==> config.mk <==
export PLATFORM = asap7
export DESIGN_NAME = param_fifo
export DESIGN_NICKNAME = d
export VERILOG_FILES = /design/src/rtl/param_fifo.sv
export SDC_FILE = /design/constraint.sdc
export NUM_CORES = 1
export LEC_CHECK = 0
export BUFFER_PORTS_ARGS = -buffer_cell BUFx2_ASAP7_75t_R
export CORE_ASPECT_RATIO = 1.5
export CORE_UTILIZATION = 55
export CORNER = BC
export CTS_CLUSTER_SIZE = 30
export DETAILED_ROUTE_END_ITERATION = 10
export PLACE_DENSITY = 0.76
export SLEW_MARGIN = 20
export SYNTH_ARGS = -nofsm -noshare
export SYNTH_HDL_FRONTEND = slang
export SYNTH_SLANG_ARGS = --single-unit
==> constraint.sdc <==
# times in ps, capacitances in fF
create_clock -name clk -period 237 [get_ports clk]
set_clock_uncertainty 10 [all_clocks]
set_input_delay 35.55 -clock clk [delete_from_list [all_inputs] [get_ports clk]]
set_output_delay 35.55 -clock clk [all_outputs]
set_load 0.5 [all_outputs]
==> src/rtl/param_fifo.sv <==
// Parametrised single-clock FIFO with occupancy count, almost-full/almost-empty
// thresholds, a pop-data-valid strobe and sticky overflow/underflow flags.
module param_fifo #(
  parameter int DATA_WIDTH       = 8,
  parameter int ADDR_WIDTH       = 4,
  parameter int ALMOST_FULL_LVL  = (1 << ADDR_WIDTH) - 2,
  parameter int ALMOST_EMPTY_LVL = 2
) (
  input  logic                  clk,
  input  logic                  reset,
  input  logic                  push,
  input  logic                  pop,
  input  logic [DATA_WIDTH-1:0] pushedValue,
  input  logic                  clear_err,
  output logic [DATA_WIDTH-1:0] poppedValue,
  output logic                  pop_valid,
  output logic [ADDR_WIDTH:0]   count,
  output logic                  empty,
  output logic                  full,
  output logic                  almost_empty,
  output logic                  almost_full,
  output logic                  overflow,
  output logic                  underflow
);

  localparam int DEPTH = 1 << ADDR_WIDTH;
  localparam logic [ADDR_WIDTH:0]   CNT_ONE   = (ADDR_WIDTH+1)'(1);
  localparam logic [ADDR_WIDTH:0]   CNT_DEPTH = (ADDR_WIDTH+1)'(DEPTH);
  localparam logic [ADDR_WIDTH-1:0] PTR_ONE   = ADDR_WIDTH'(1);
  localparam logic [ADDR_WIDTH:0]   AF_LVL    = (ADDR_WIDTH+1)'(ALMOST_FULL_LVL);
  localparam logic [ADDR_WIDTH:0]   AE_LVL    = (ADDR_WIDTH+1)'(ALMOST_EMPTY_LVL);

  logic [DATA_WIDTH-1:0] r_mem [DEPTH];
  logic [ADDR_WIDTH-1:0] r_wrPtr;
  logic [ADDR_WIDTH-1:0] r_rdPtr;
  logic [ADDR_WIDTH:0]   r_count;
  logic [DATA_WIDTH-1:0] r_poppedValue;
  logic                  r_popValid;
  logic                  r_empty;
  logic                  r_full;
  logic                  r_almostEmpty;
  logic                  r_almostFull;
  logic                  r_overflow;
  logic                  r_underflow;

  logic                  w_popOk;
  logic                  w_pushOk;
  logic                  w_overflowEvt;
  logic                  w_underflowEvt;
  logic [ADDR_WIDTH:0]   w_countNext;

  // A full FIFO still takes a push when a pop frees a slot on the same edge;
  // an empty FIFO never forwards a same-cycle push to the read side.
  always_comb begin
    w_popOk        = pop & ~r_empty;
    w_pushOk       = push & (~r_full | w_popOk);
    w_overflowEvt  = push & r_full & ~w_popOk;
    w_underflowEvt = pop & r_empty;
    w_countNext    = r_count;
    if (w_pushOk && !w_popOk) begin
      w_countNext = r_count + CNT_ONE;
    end else if (w_popOk && !w_pushOk) begin
      w_countNext = r_count - CNT_ONE;
    end
  end

  // Storage is deliberately not reset; the pointers and count define validity.
  always_ff @(posedge clk) begin
    if (w_pushOk) begin
      r_mem[r_wrPtr] <= pushedValue;
    end
  end

  always_ff @(posedge clk or posedge reset) begin
    if (reset) begin
      r_wrPtr       <= '0;
      r_rdPtr       <= '0;
      r_count       <= '0;
      r_poppedValue <= '0;
      r_popValid    <= 1'b0;
      r_empty       <= 1'b1;
      r_full        <= 1'b0;
      r_almostEmpty <= 1'b1;
      r_almostFull  <= 1'b0;
    end else begin
      if (w_pushOk) begin
        r_wrPtr <= r_wrPtr + PTR_ONE;
      end
      if (w_popOk) begin
        r_rdPtr       <= r_rdPtr + PTR_ONE;
        r_poppedValue <= r_mem[r_rdPtr];
      end
      r_popValid    <= w_popOk;
      r_count       <= w_countNext;
      r_empty       <= (w_countNext == '0);
      r_full        <= (w_countNext == CNT_DEPTH);
      r_almostEmpty <= (w_countNext <= AE_LVL);
      r_almostFull  <= (w_countNext >= AF_LVL);
    end
  end

  // Error flags are sticky; a new error on the clearing edge keeps the flag set.
  always_ff @(posedge clk or posedge reset) begin
    if (reset) begin
      r_overflow  <= 1'b0;
      r_underflow <= 1'b0;
    end else begin
      if (w_overflowEvt) begin
        r_overflow <= 1'b1;
      end else if (clear_err) begin
        r_overflow <= 1'b0;
      end
      if (w_underflowEvt) begin
        r_underflow <= 1'b1;
      end else if (clear_err) begin
        r_underflow <= 1'b0;
      end
    end
  end

  assign poppedValue  = r_poppedValue;
  assign pop_valid    = r_popValid;
  assign count        = r_count;
  assign empty        = r_empty;
  assign full         = r_full;
  assign almost_empty = r_almostEmpty;
  assign almost_full  = r_almostFull;
  assign overflow     = r_overflow;
  assign underflow    = r_underflow;

endmodule
==> impl_metrics.toml, run 1 <==
[outcome]
status = "completed"

[placement]
gp_congestion = 0.576
dpl_worst_slack_ps = 14.0
dpl.hpwl_um = 1530
io_buffers = 32

[worst_setup_path]
worst_path_max_delay_cell = "DFFASRHQNx1"
r2r_slack_ps = 3
crit_path_max_fanout = 37
arrival_ps = 281
cp_cell_sequence = "BUFx6f > NAND2x1 > OA211x2 > OR3x1 > OA211x2 > AO221x1"
timing.rr.start = "r_rdPtr[0]"
crit_top_cell = "OA211x2"
worst_path_dominant_cell_family = "compound AO/OA/AOI/OAI gates"
ff2ff_path_depth = 6
cp.depth = 6
endpoint_kind = "flip-flop"
cp-start-kind = "flip-flop"
crit_required_ps = 284
slowest_delay_ps = 63
cp-endpoint = "poppedValue[7]"
reg2reg_to = "poppedValue[7]"
crit_start = "r_rdPtr[0]"
crit_buf_inv = 1
path_class = "reg2reg"

[sta]
relSlewSlack = 0.654
finalHoldViolations = 0
rsz0062_at_grt = "false"
period_needed_ps = 234
fin_crit_sh = 0.987
drv_slew = 0
setup_viol = 0
tightest_slew_ps = 111
fmax_ghz = 4.27
fin_ws_ps = 3.02
setup_tns_ps = 0

[yosys]
ys_seq_area_frac = 0.447
synth_top_area_cell = "DFFHQNx1"
async_reset_ff_frac = 0.179
synth.top_cell.area_share = 0.348
ys_types = 36
synth_seq_cells = 156
syn_area_um2 = 107
syn_area_per_cell_um2 = 0.133
ys_warn_count = 1
synthFlopType = "DFFHQNx1"
synthTopCellsByArea = "DFFHQNx1 35%, NAND2x1 11%, DFFASRHQNx1 9.9%"
synth_cells = 804

[final_layout]
regArea_um2 = 47.9
syn2layout_area_growth_pct = 9.36
drive_gt1_frac = 0.326
n_fill_cell = 971
final_common_cell = "NAND2x1"
nets = 875
n_antenna_cell = 0
multi_input_area_um2 = 50.2
layout_common_cells = "133 x NAND2x1, 128 x DFFHQNx1, 81 x INVx1"

[detailed_routing]
route.detailed.drc = 0
vias = 7249
wl_um = 2190
vias_per_cell = 7.24
drt_first_iter_violations = 167
wl_per_cell_um = 2.18
dr.pass1.iters = 4
final_antenna_net_count = 0

[floorplanning]
fp.dieW_um = 13.4
initial_core_util = 0.556
die_h_um = 19.1
fp-row-count = 63
io_pins = 33
fp.coreArea_um2 = 193
die_area_um2 = 256

[global_route]
grt.total_usage = 0.107
overflow = 0
grt_pass1_wl_um = 3410
grt_start_max_net_pins = 70
first_global_vias = 6568

[hold_path]
worstHoldStart = "push"
hold_path.class = "in2reg"

[clock_tree]
clock_latency_ps = 63
htreeDepth = 4
cts_max_path_buffers = 2
cts.sinks = 156
clkTransAtPathRegs_ps = 14
tritoncts = "done"
clockRootBuffer = "BUFx4"
cts_setup_buffers = 0
cts_buffers = 17

[power]
p_per_area_nw_per_um2 = 47200
p_leak_nw = 69.8
irDropWorstVdd_uv = 11500

[flow_run]
maxCapViolCount = 0
[power breakdown]
part / internal, mW / switching (mW)
combinational: 1.25 / 1.13
sequential: 1.86 / 0.343
clock: 0.545 / 0.416
total: 3.65 / 1.89
[layer usage]
metal | global-route usage | up-vias | wire length (um)
M3 | 0.241 | 395 | 1210
M4 | 0.0280 | 30 | 194
M2 | 0.226 | 4035 | 754
M6 | 0 | 0 | 0
M5 | 0.0206 | 0 | 29
M7 | 0 | - | 0
M1 | - | 2789 | -
[repair_timing]
| item | CTS | global route |
|---|---|---|
| hold buffers | 12 | 4 |
| resized for setup | 0 | 0 |
| hold endpoints to repair | 34 | 10 |
[how the worst min path moves through the flow]
stage	endpoint	slack, ps	cells past startpoint
global route	overflow	2	3
CTS	r_mem[12][1]	0.02	2
detailed placement	r_mem[11][4]	35	2
global placement	r_mem[11][4]	34	2
finish	overflow	4	3
floorplan	underflow	29	1
[cell type report]
cell class	instances	share of cell area
Clock inverter	11	0.00832
Sequential cell	156	0.408
Multi-Input combinational cell	509	0.428
Inverter	85	0.0325
Tap cell	126	0.0313
Tie cell	28	0.0104
Clock buffer	21	0.0370
Timing Repair Buffer	65	0.0440
[logic make-up (layout without fill, tap and decap cells)]
kind of cell,Yosys count,count (layout),synth area share
simple gates,260,260,0.219
compound gates,235,235,0.228
flops,156,156,0.447
buf+inv,138,182,0.0849
xor+xnor,14,14,0.0211
other cells,1,28,0.000408
[registers in the layout (all words and copies together), names as in the netlist]
register,cells
almost_empty,1
almost_full,1
poppedValue,8
r_rdPtr,4
underflow,1
overflow,1
empty,1
pop_valid,1
full,1
r_wrPtr,4
r_mem,128
count,5
[synthesized netlist by cell type (2+ instances only)]
| library cell | instances |
|---|---|
| NAND2x1 | 133 |
| OAI21x1 | 5 |
| BUFx12f | 2 |
| OR3x1 | 15 |
| AND2x4 | 2 |
| INVx1 | 81 |
| AND4x1 | 2 |
| AND3x1 | 42 |
| AO21x2 | 5 |
| OA21x2 | 78 |
| AO21x1 | 73 |
| AO32x1 | 4 |
| AO221x1 | 5 |
| DFFASRHQNx1 | 28 |
| INVx2 | 2 |
| NOR2x1 | 23 |
| NAND2x2 | 4 |
| BUFx6f | 12 |
| OR5x1 | 4 |
| OR4x1 | 12 |
| AND4x2 | 2 |
| BUFx3 | 9 |
| BUFx2 | 29 |
| XNOR2x2 | 12 |
| AOI22x1 | 5 |
| DFFHQNx1 | 128 |
| AND2x2 | 21 |
| OA211x2 | 58 |
[worst register-to-register path, stage delays in order (launching register included)]
cell and delay [ps]:
DFFASRHQNx1 63, BUFx6f 29, NAND2x1 24, OA211x2 29, OR3x1 24, OA211x2 28, AO221x1 22
[stage by stage]
step | cell area [um2] | util | hold WS (ps) | power [mW] | cells
global route | 117 | 0.608 | 2.17 | 5.69 | 1001
detailed placement | 111 | 0.575 | 34.5 | 4.57 | 953
floorplan | 109 | - | 28.9 | 4.31 | 831
CTS | 117 | 0.607 | 0.0218 | 5.53 | 997
finish | 117 | 0.608 | 4.33 | 5.54 | 1001
global placement | 111 | 0.575 | 34.4 | 4.54 | 953
Power figures use the tool's default switching activity.
==> inputs of run 2 (changes only) <==
- CORE_UTILIZATION: 55 -> 32
- PLACE_DENSITY: 0.76 -> 0.6
==> run 2 against run 1 <==
Die area increased by 62%. Utilization decreased by 24 points. Critical endpoint is now poppedValue[6]. Cell area increased by 3.6%. Largest cell class unchanged. Power increased by 8.0%.
==> impl_metrics.toml, run 2 (same netlist as run 1, synthesis figures left out) <==
[sta]
finalHoldViolations = 0
setup_viol = 0
rsz0062_at_grt = "false"
fin_crit_sh = 0.954
period_needed_ps = 226
setup_tns_ps = 0
drv_slew = 0
relSlewSlack = 0.773
fmax_ghz = 4.42
tightest_slew_ps = 72.6

[detailed_routing]
final_antenna_net_count = 0
vias_per_cell = 6.92
vias = 7162
wl_m4_um = 170
wl_um = 2360
dr.pass1.iters = 3
route.detailed.drc = 0
wl_m3_um = 1230
wl_m2_um = 924
wl_per_cell_um = 2.28
drt_first_iter_violations = 117

[power]
power.internal_mw = 4.03
clkPwrFrac = 0.229
p_leak_nw = 73.3
p_per_area_nw_per_um2 = 49200
irDropWorstVdd_uv = 11900
switchingPower_mw = 1.95
switching_share = 0.326
pwr-share-seq = 0.366
power_frac_comb = 0.405

[clock_tree]
cts_max_path_buffers = 2
clockRootBuffer = "BUFx8"
htreeDepth = 4
cts.sinks = 156
tritoncts = "done"
clkTransAtPathRegs_ps = 10
clock_latency_ps = 62
cts_buffers = 17
cts_resized = 0

[final_layout]
n_antenna_cell = 0
layout_common_cells = "133 x NAND2x1, 128 x DFFHQNx1, 81 x INVx1"
final_common_cell = "NAND2x1"
fin_util = 0.368
syn2layout_area_growth_pct = 13.3
fin_cells = 1035
stdcell_area_um2 = 122
largest_reg_flops = 128
nets = 871
drive_gt1_frac = 0.323
largest_register = "r_mem"

[worst_setup_path]
timing.rr.start = "r_rdPtr[0]"
cp-start-kind = "flip-flop"
path_class = "reg2reg"
ff2ff_path_depth = 6
crit_required_ps = 279
crit_start = "r_rdPtr[0]"
endpoint_kind = "flip-flop"
r2r_slack_ps = 11
reg2reg_to = "poppedValue[6]"
arrival_ps = 268
crit_path_max_fanout = 40

[global_route]
grt_start_max_net_pins = 70
first_global_vias = 6423
grt.total_usage = 0.0707
overflow = 0
grt_pass1_wl_um = 3570

[hold_path]
hold_path.class = "in2reg"
holdPathEnd = "r_mem[4][6]"
worstHoldStart = "pushedValue[6]"
min_path_cells = 2

[floorplanning]
initial_core_util = 0.325
die_area_um2 = 414
fp-row-count = 82
io_pins = 33
fp.coreArea_um2 = 330
fp.dieW_um = 17.0
die_h_um = 24.4

[placement]
io_buffers = 32
dpl-instance-area_um2 = 113
gp_congestion = 0.554
dp.cells = 992
dpl.hpwl_um = 1580

[flow_run]
maxCapViolCount = 0

[outcome]
status = "completed"
-- run 2: cell types whose count changed in the layout (fill, tap and decap cells not counted), sizes merged --
cell and change:
CKINVDC +1, INV -3, BUF -2
-- run 2: layout make-up --
class                      count  area, um2
inverter                      85       3.82
tie                           28       1.22
tap                          164       4.78
timing repair buffer          61       5.41
clock buffer                  23       7.16
fill                        1581        208
sequential                   156       47.9
multi-input combinational    509       50.2
clock inverter                 9       1.01
-- run 2: worst max-delay path by stage --
stage | endpoint | slack [ps] | cells past startpoint
floorplan | r_mem[14][5] | 34 | 7
global placement | poppedValue[6] | 21 | 6
detailed placement | poppedValue[6] | 22 | 6
CTS | poppedValue[6] | 13 | 6
global route | poppedValue[6] | 5 | 6
finish | poppedValue[6] | 11 | 6
-- run 2: critical path, stage by stage, from the launching register on --
cell and delay [ps]:
DFFASRHQNx1 52, BUFx6f 26, NAND2x1 10, OA211x2 29, OR3x1 22, OA211x2 27
AO221x1 22
-- run 2: through the flow --
step                      hold slack, ps  setup slack (ps)  total power [mW]
after floorplan                     28.9              33.9              4.31
after global placement              34.3              20.6              4.62
after CTS                          0.113              12.7              5.99
final                               1.42              10.9              5.98
after global routing               0.227              5.39              6.16
after detailed placement            34.4              21.6              4.62
-- run 2: metal layers --
metal	vias up	global-route usage	part of all wire
M1	2781	-	-
M2	4046	0.157	0.39
M3	315	0.150	0.52
M4	20	0.0203	0.072
M5	0	0.0151	0.012
M6	0	0	0
M7	-	0	0
-- run 2: what timing repair did --
action,CTS,global route
endpoints found under the hold margin,12,0
hold buffers,11,0
setup buffers,0,0
-- run 2: power by group through the flow --
| stage | Clock, mW | Combinational [mW] | Sequential [mW] |
|---|---|---|---|
| 6_report | 1.37 | 2.42 | 2.19 |
| 2_1_floorplan | 0 | 2.14 | 2.17 |
| 4_1_cts | 1.38 | 2.42 | 2.19 |
| 3_5_place_dp | 0 | 2.40 | 2.22 |
| 3_3_place_gp | 0 | 2.40 | 2.22 |
| 5_1_grt | 1.41 | 2.53 | 2.22 |
==> inputs of run 3 (changes only) <==
- clock period: 237 -> 250 ps (I/O delays scaled with it)
==> run 3 against run 2 <==
Cell area shrank 0.84%. Critical path type unchanged. Power down 6.1%. Largest cell class unchanged. Register-to-register slack better by 6 ps.
==> impl_metrics.toml, run 3 (same netlist as run 1, synthesis figures left out) <==
[outcome]
status = "completed"

[final_layout]
nets = 865
drive_gt1_frac = 0.318
layout_common_cells = "133 x NAND2x1, 128 x DFFHQNx1, 81 x INVx1"
n_fill_cell = 1555
largest_reg_flops = 128
n_antenna_cell = 0
syn2layout_area_growth_pct = 12.3
largest_register = "r_mem"
final_common_cell = "NAND2x1"

[sta]
relSlewSlack = 0.611
period_needed_ps = 233
tightest_slew_ps = 125
finalHoldViolations = 0
rsz0062_at_grt = "false"
fmax_ghz = 4.30
setup_tns_ps = 0
fin_crit_sh = 0.931
hold_ws_ps = 3.82
setup_viol = 0
drv_slew = 0

[worst_setup_path]
crit_path_max_fanout = 11
endpoint_kind = "flip-flop"
cp-start-kind = "flip-flop"
crit_required_ps = 290
path_class = "reg2reg"
arrival_ps = 273

[power]
p_per_area_nw_per_um2 = 46600
irDropWorstVdd_uv = 10900
p_leak_nw = 72.1
power_mw = 5.62

[placement]
gp_congestion = 0.616
dpl.hpwl_um = 1600
io_buffers = 32

[floorplanning]
die_area_um2 = 414
die_h_um = 24.4
fp-row-count = 82
fp.dieW_um = 17.0
fp.coreArea_um2 = 330
io_pins = 33
initial_core_util = 0.325

[clock_tree]
cts_resized = 0
cts_max_path_buffers = 2
htreeDepth = 4
clockRootBuffer = "BUFx8"
cts_buffers = 17
clock_latency_ps = 64
cts.sinks = 156
tritoncts = "done"
clkTransAtPathRegs_ps = 13

[detailed_routing]
wl_um = 2330
wl_per_cell_um = 2.27
final_antenna_net_count = 0
vias_per_cell = 6.89
dr.pass1.iters = 4
route.detailed.drc = 0
vias = 7093
drt_first_iter_violations = 169

[global_route]
grt_pass1_wl_um = 3530
grtUsagem4 = 0.0197
grt.total_usage = 0.0699
first_global_vias = 6343
grt-busiest-layer = "M2"
gr-usage-m2 = 0.153
overflow = 0
grt_start_max_net_pins = 70
grtUsagem3 = 0.146

[hold_path]
hold_path.class = "in2async"

[flow_run]
maxCapViolCount = 0
## run 3: per-layer routing
layer  up-vias  wire [um]
M2        3973        890
M1        2770          -
M7           -          0
M4          33        171
M3         317       1210
M5           0         57
M6           0          0
## run 3: where the power goes
group | switching, mW | internal (mW) | leakage (nW)
clock | 0.453 | 0.814 | 7.56
combinational | 1.07 | 1.19 | 42.4
sequential | 0.317 | 1.76 | 22.2
## run 3: what timing repair did
| item | CTS | global route |
|---|---|---|
| hold buffers | 8 | 0 |
| endpoints found under the hold margin | 25 | 0 |
| setup buffers | 0 | 0 |
## run 3: cell type report
type / count / area (um2) / share of cell area
Timing Repair Buffer: 55 / 4.64 / 0.0385
Clock buffer: 23 / 6.85 / 0.0568
Multi-Input combinational cell: 509 / 50.2 / 0.417
Tie cell: 28 / 1.22 / 0.0102
Inverter: 85 / 3.82 / 0.0317
Tap cell: 164 / 4.78 / 0.0397
Sequential cell: 156 / 47.9 / 0.398
Clock inverter: 9 / 1.06 / 0.00883
## run 3: critical path, cell delays in order (launching register included)
cell and delay (ps):
DFFASRHQNx1 54, AO21x2 26, AND4x1 51, NAND2x1 40, NAND2x1 17, OA21x2 17
## run 3: metrics by stage
| step | utilization | setup WS (ps) | instance area [um2] | std cells |
|---|---|---|---|---|
| floorplan | - | 46.9 | 109 | 831 |
| global placement | 0.340 | 24.2 | 112 | 989 |
| detailed placement | 0.340 | 20.9 | 112 | 989 |
| CTS | 0.365 | 21.3 | 121 | 1029 |
| global route | 0.365 | 9.69 | 121 | 1029 |
| finish | 0.365 | 17.2 | 121 | 1029 |
## run 3: final timing paths
kind | start | to | cells after the start | slack [ps]
max in group asynchronous | reset | poppedValue[5] | 4 | 152
worst max register to register | empty | r_mem[1][0] | 5 | 17
worst min-delay path | reset | full | 3 | 4
worst min register to register | r_mem[11][4] | r_mem[11][4] | 2 | 35
min in group clk | pushedValue[0] | r_mem[8][0] | 2 | 6
worst max-delay path | empty | r_mem[1][0] | 5 | 17
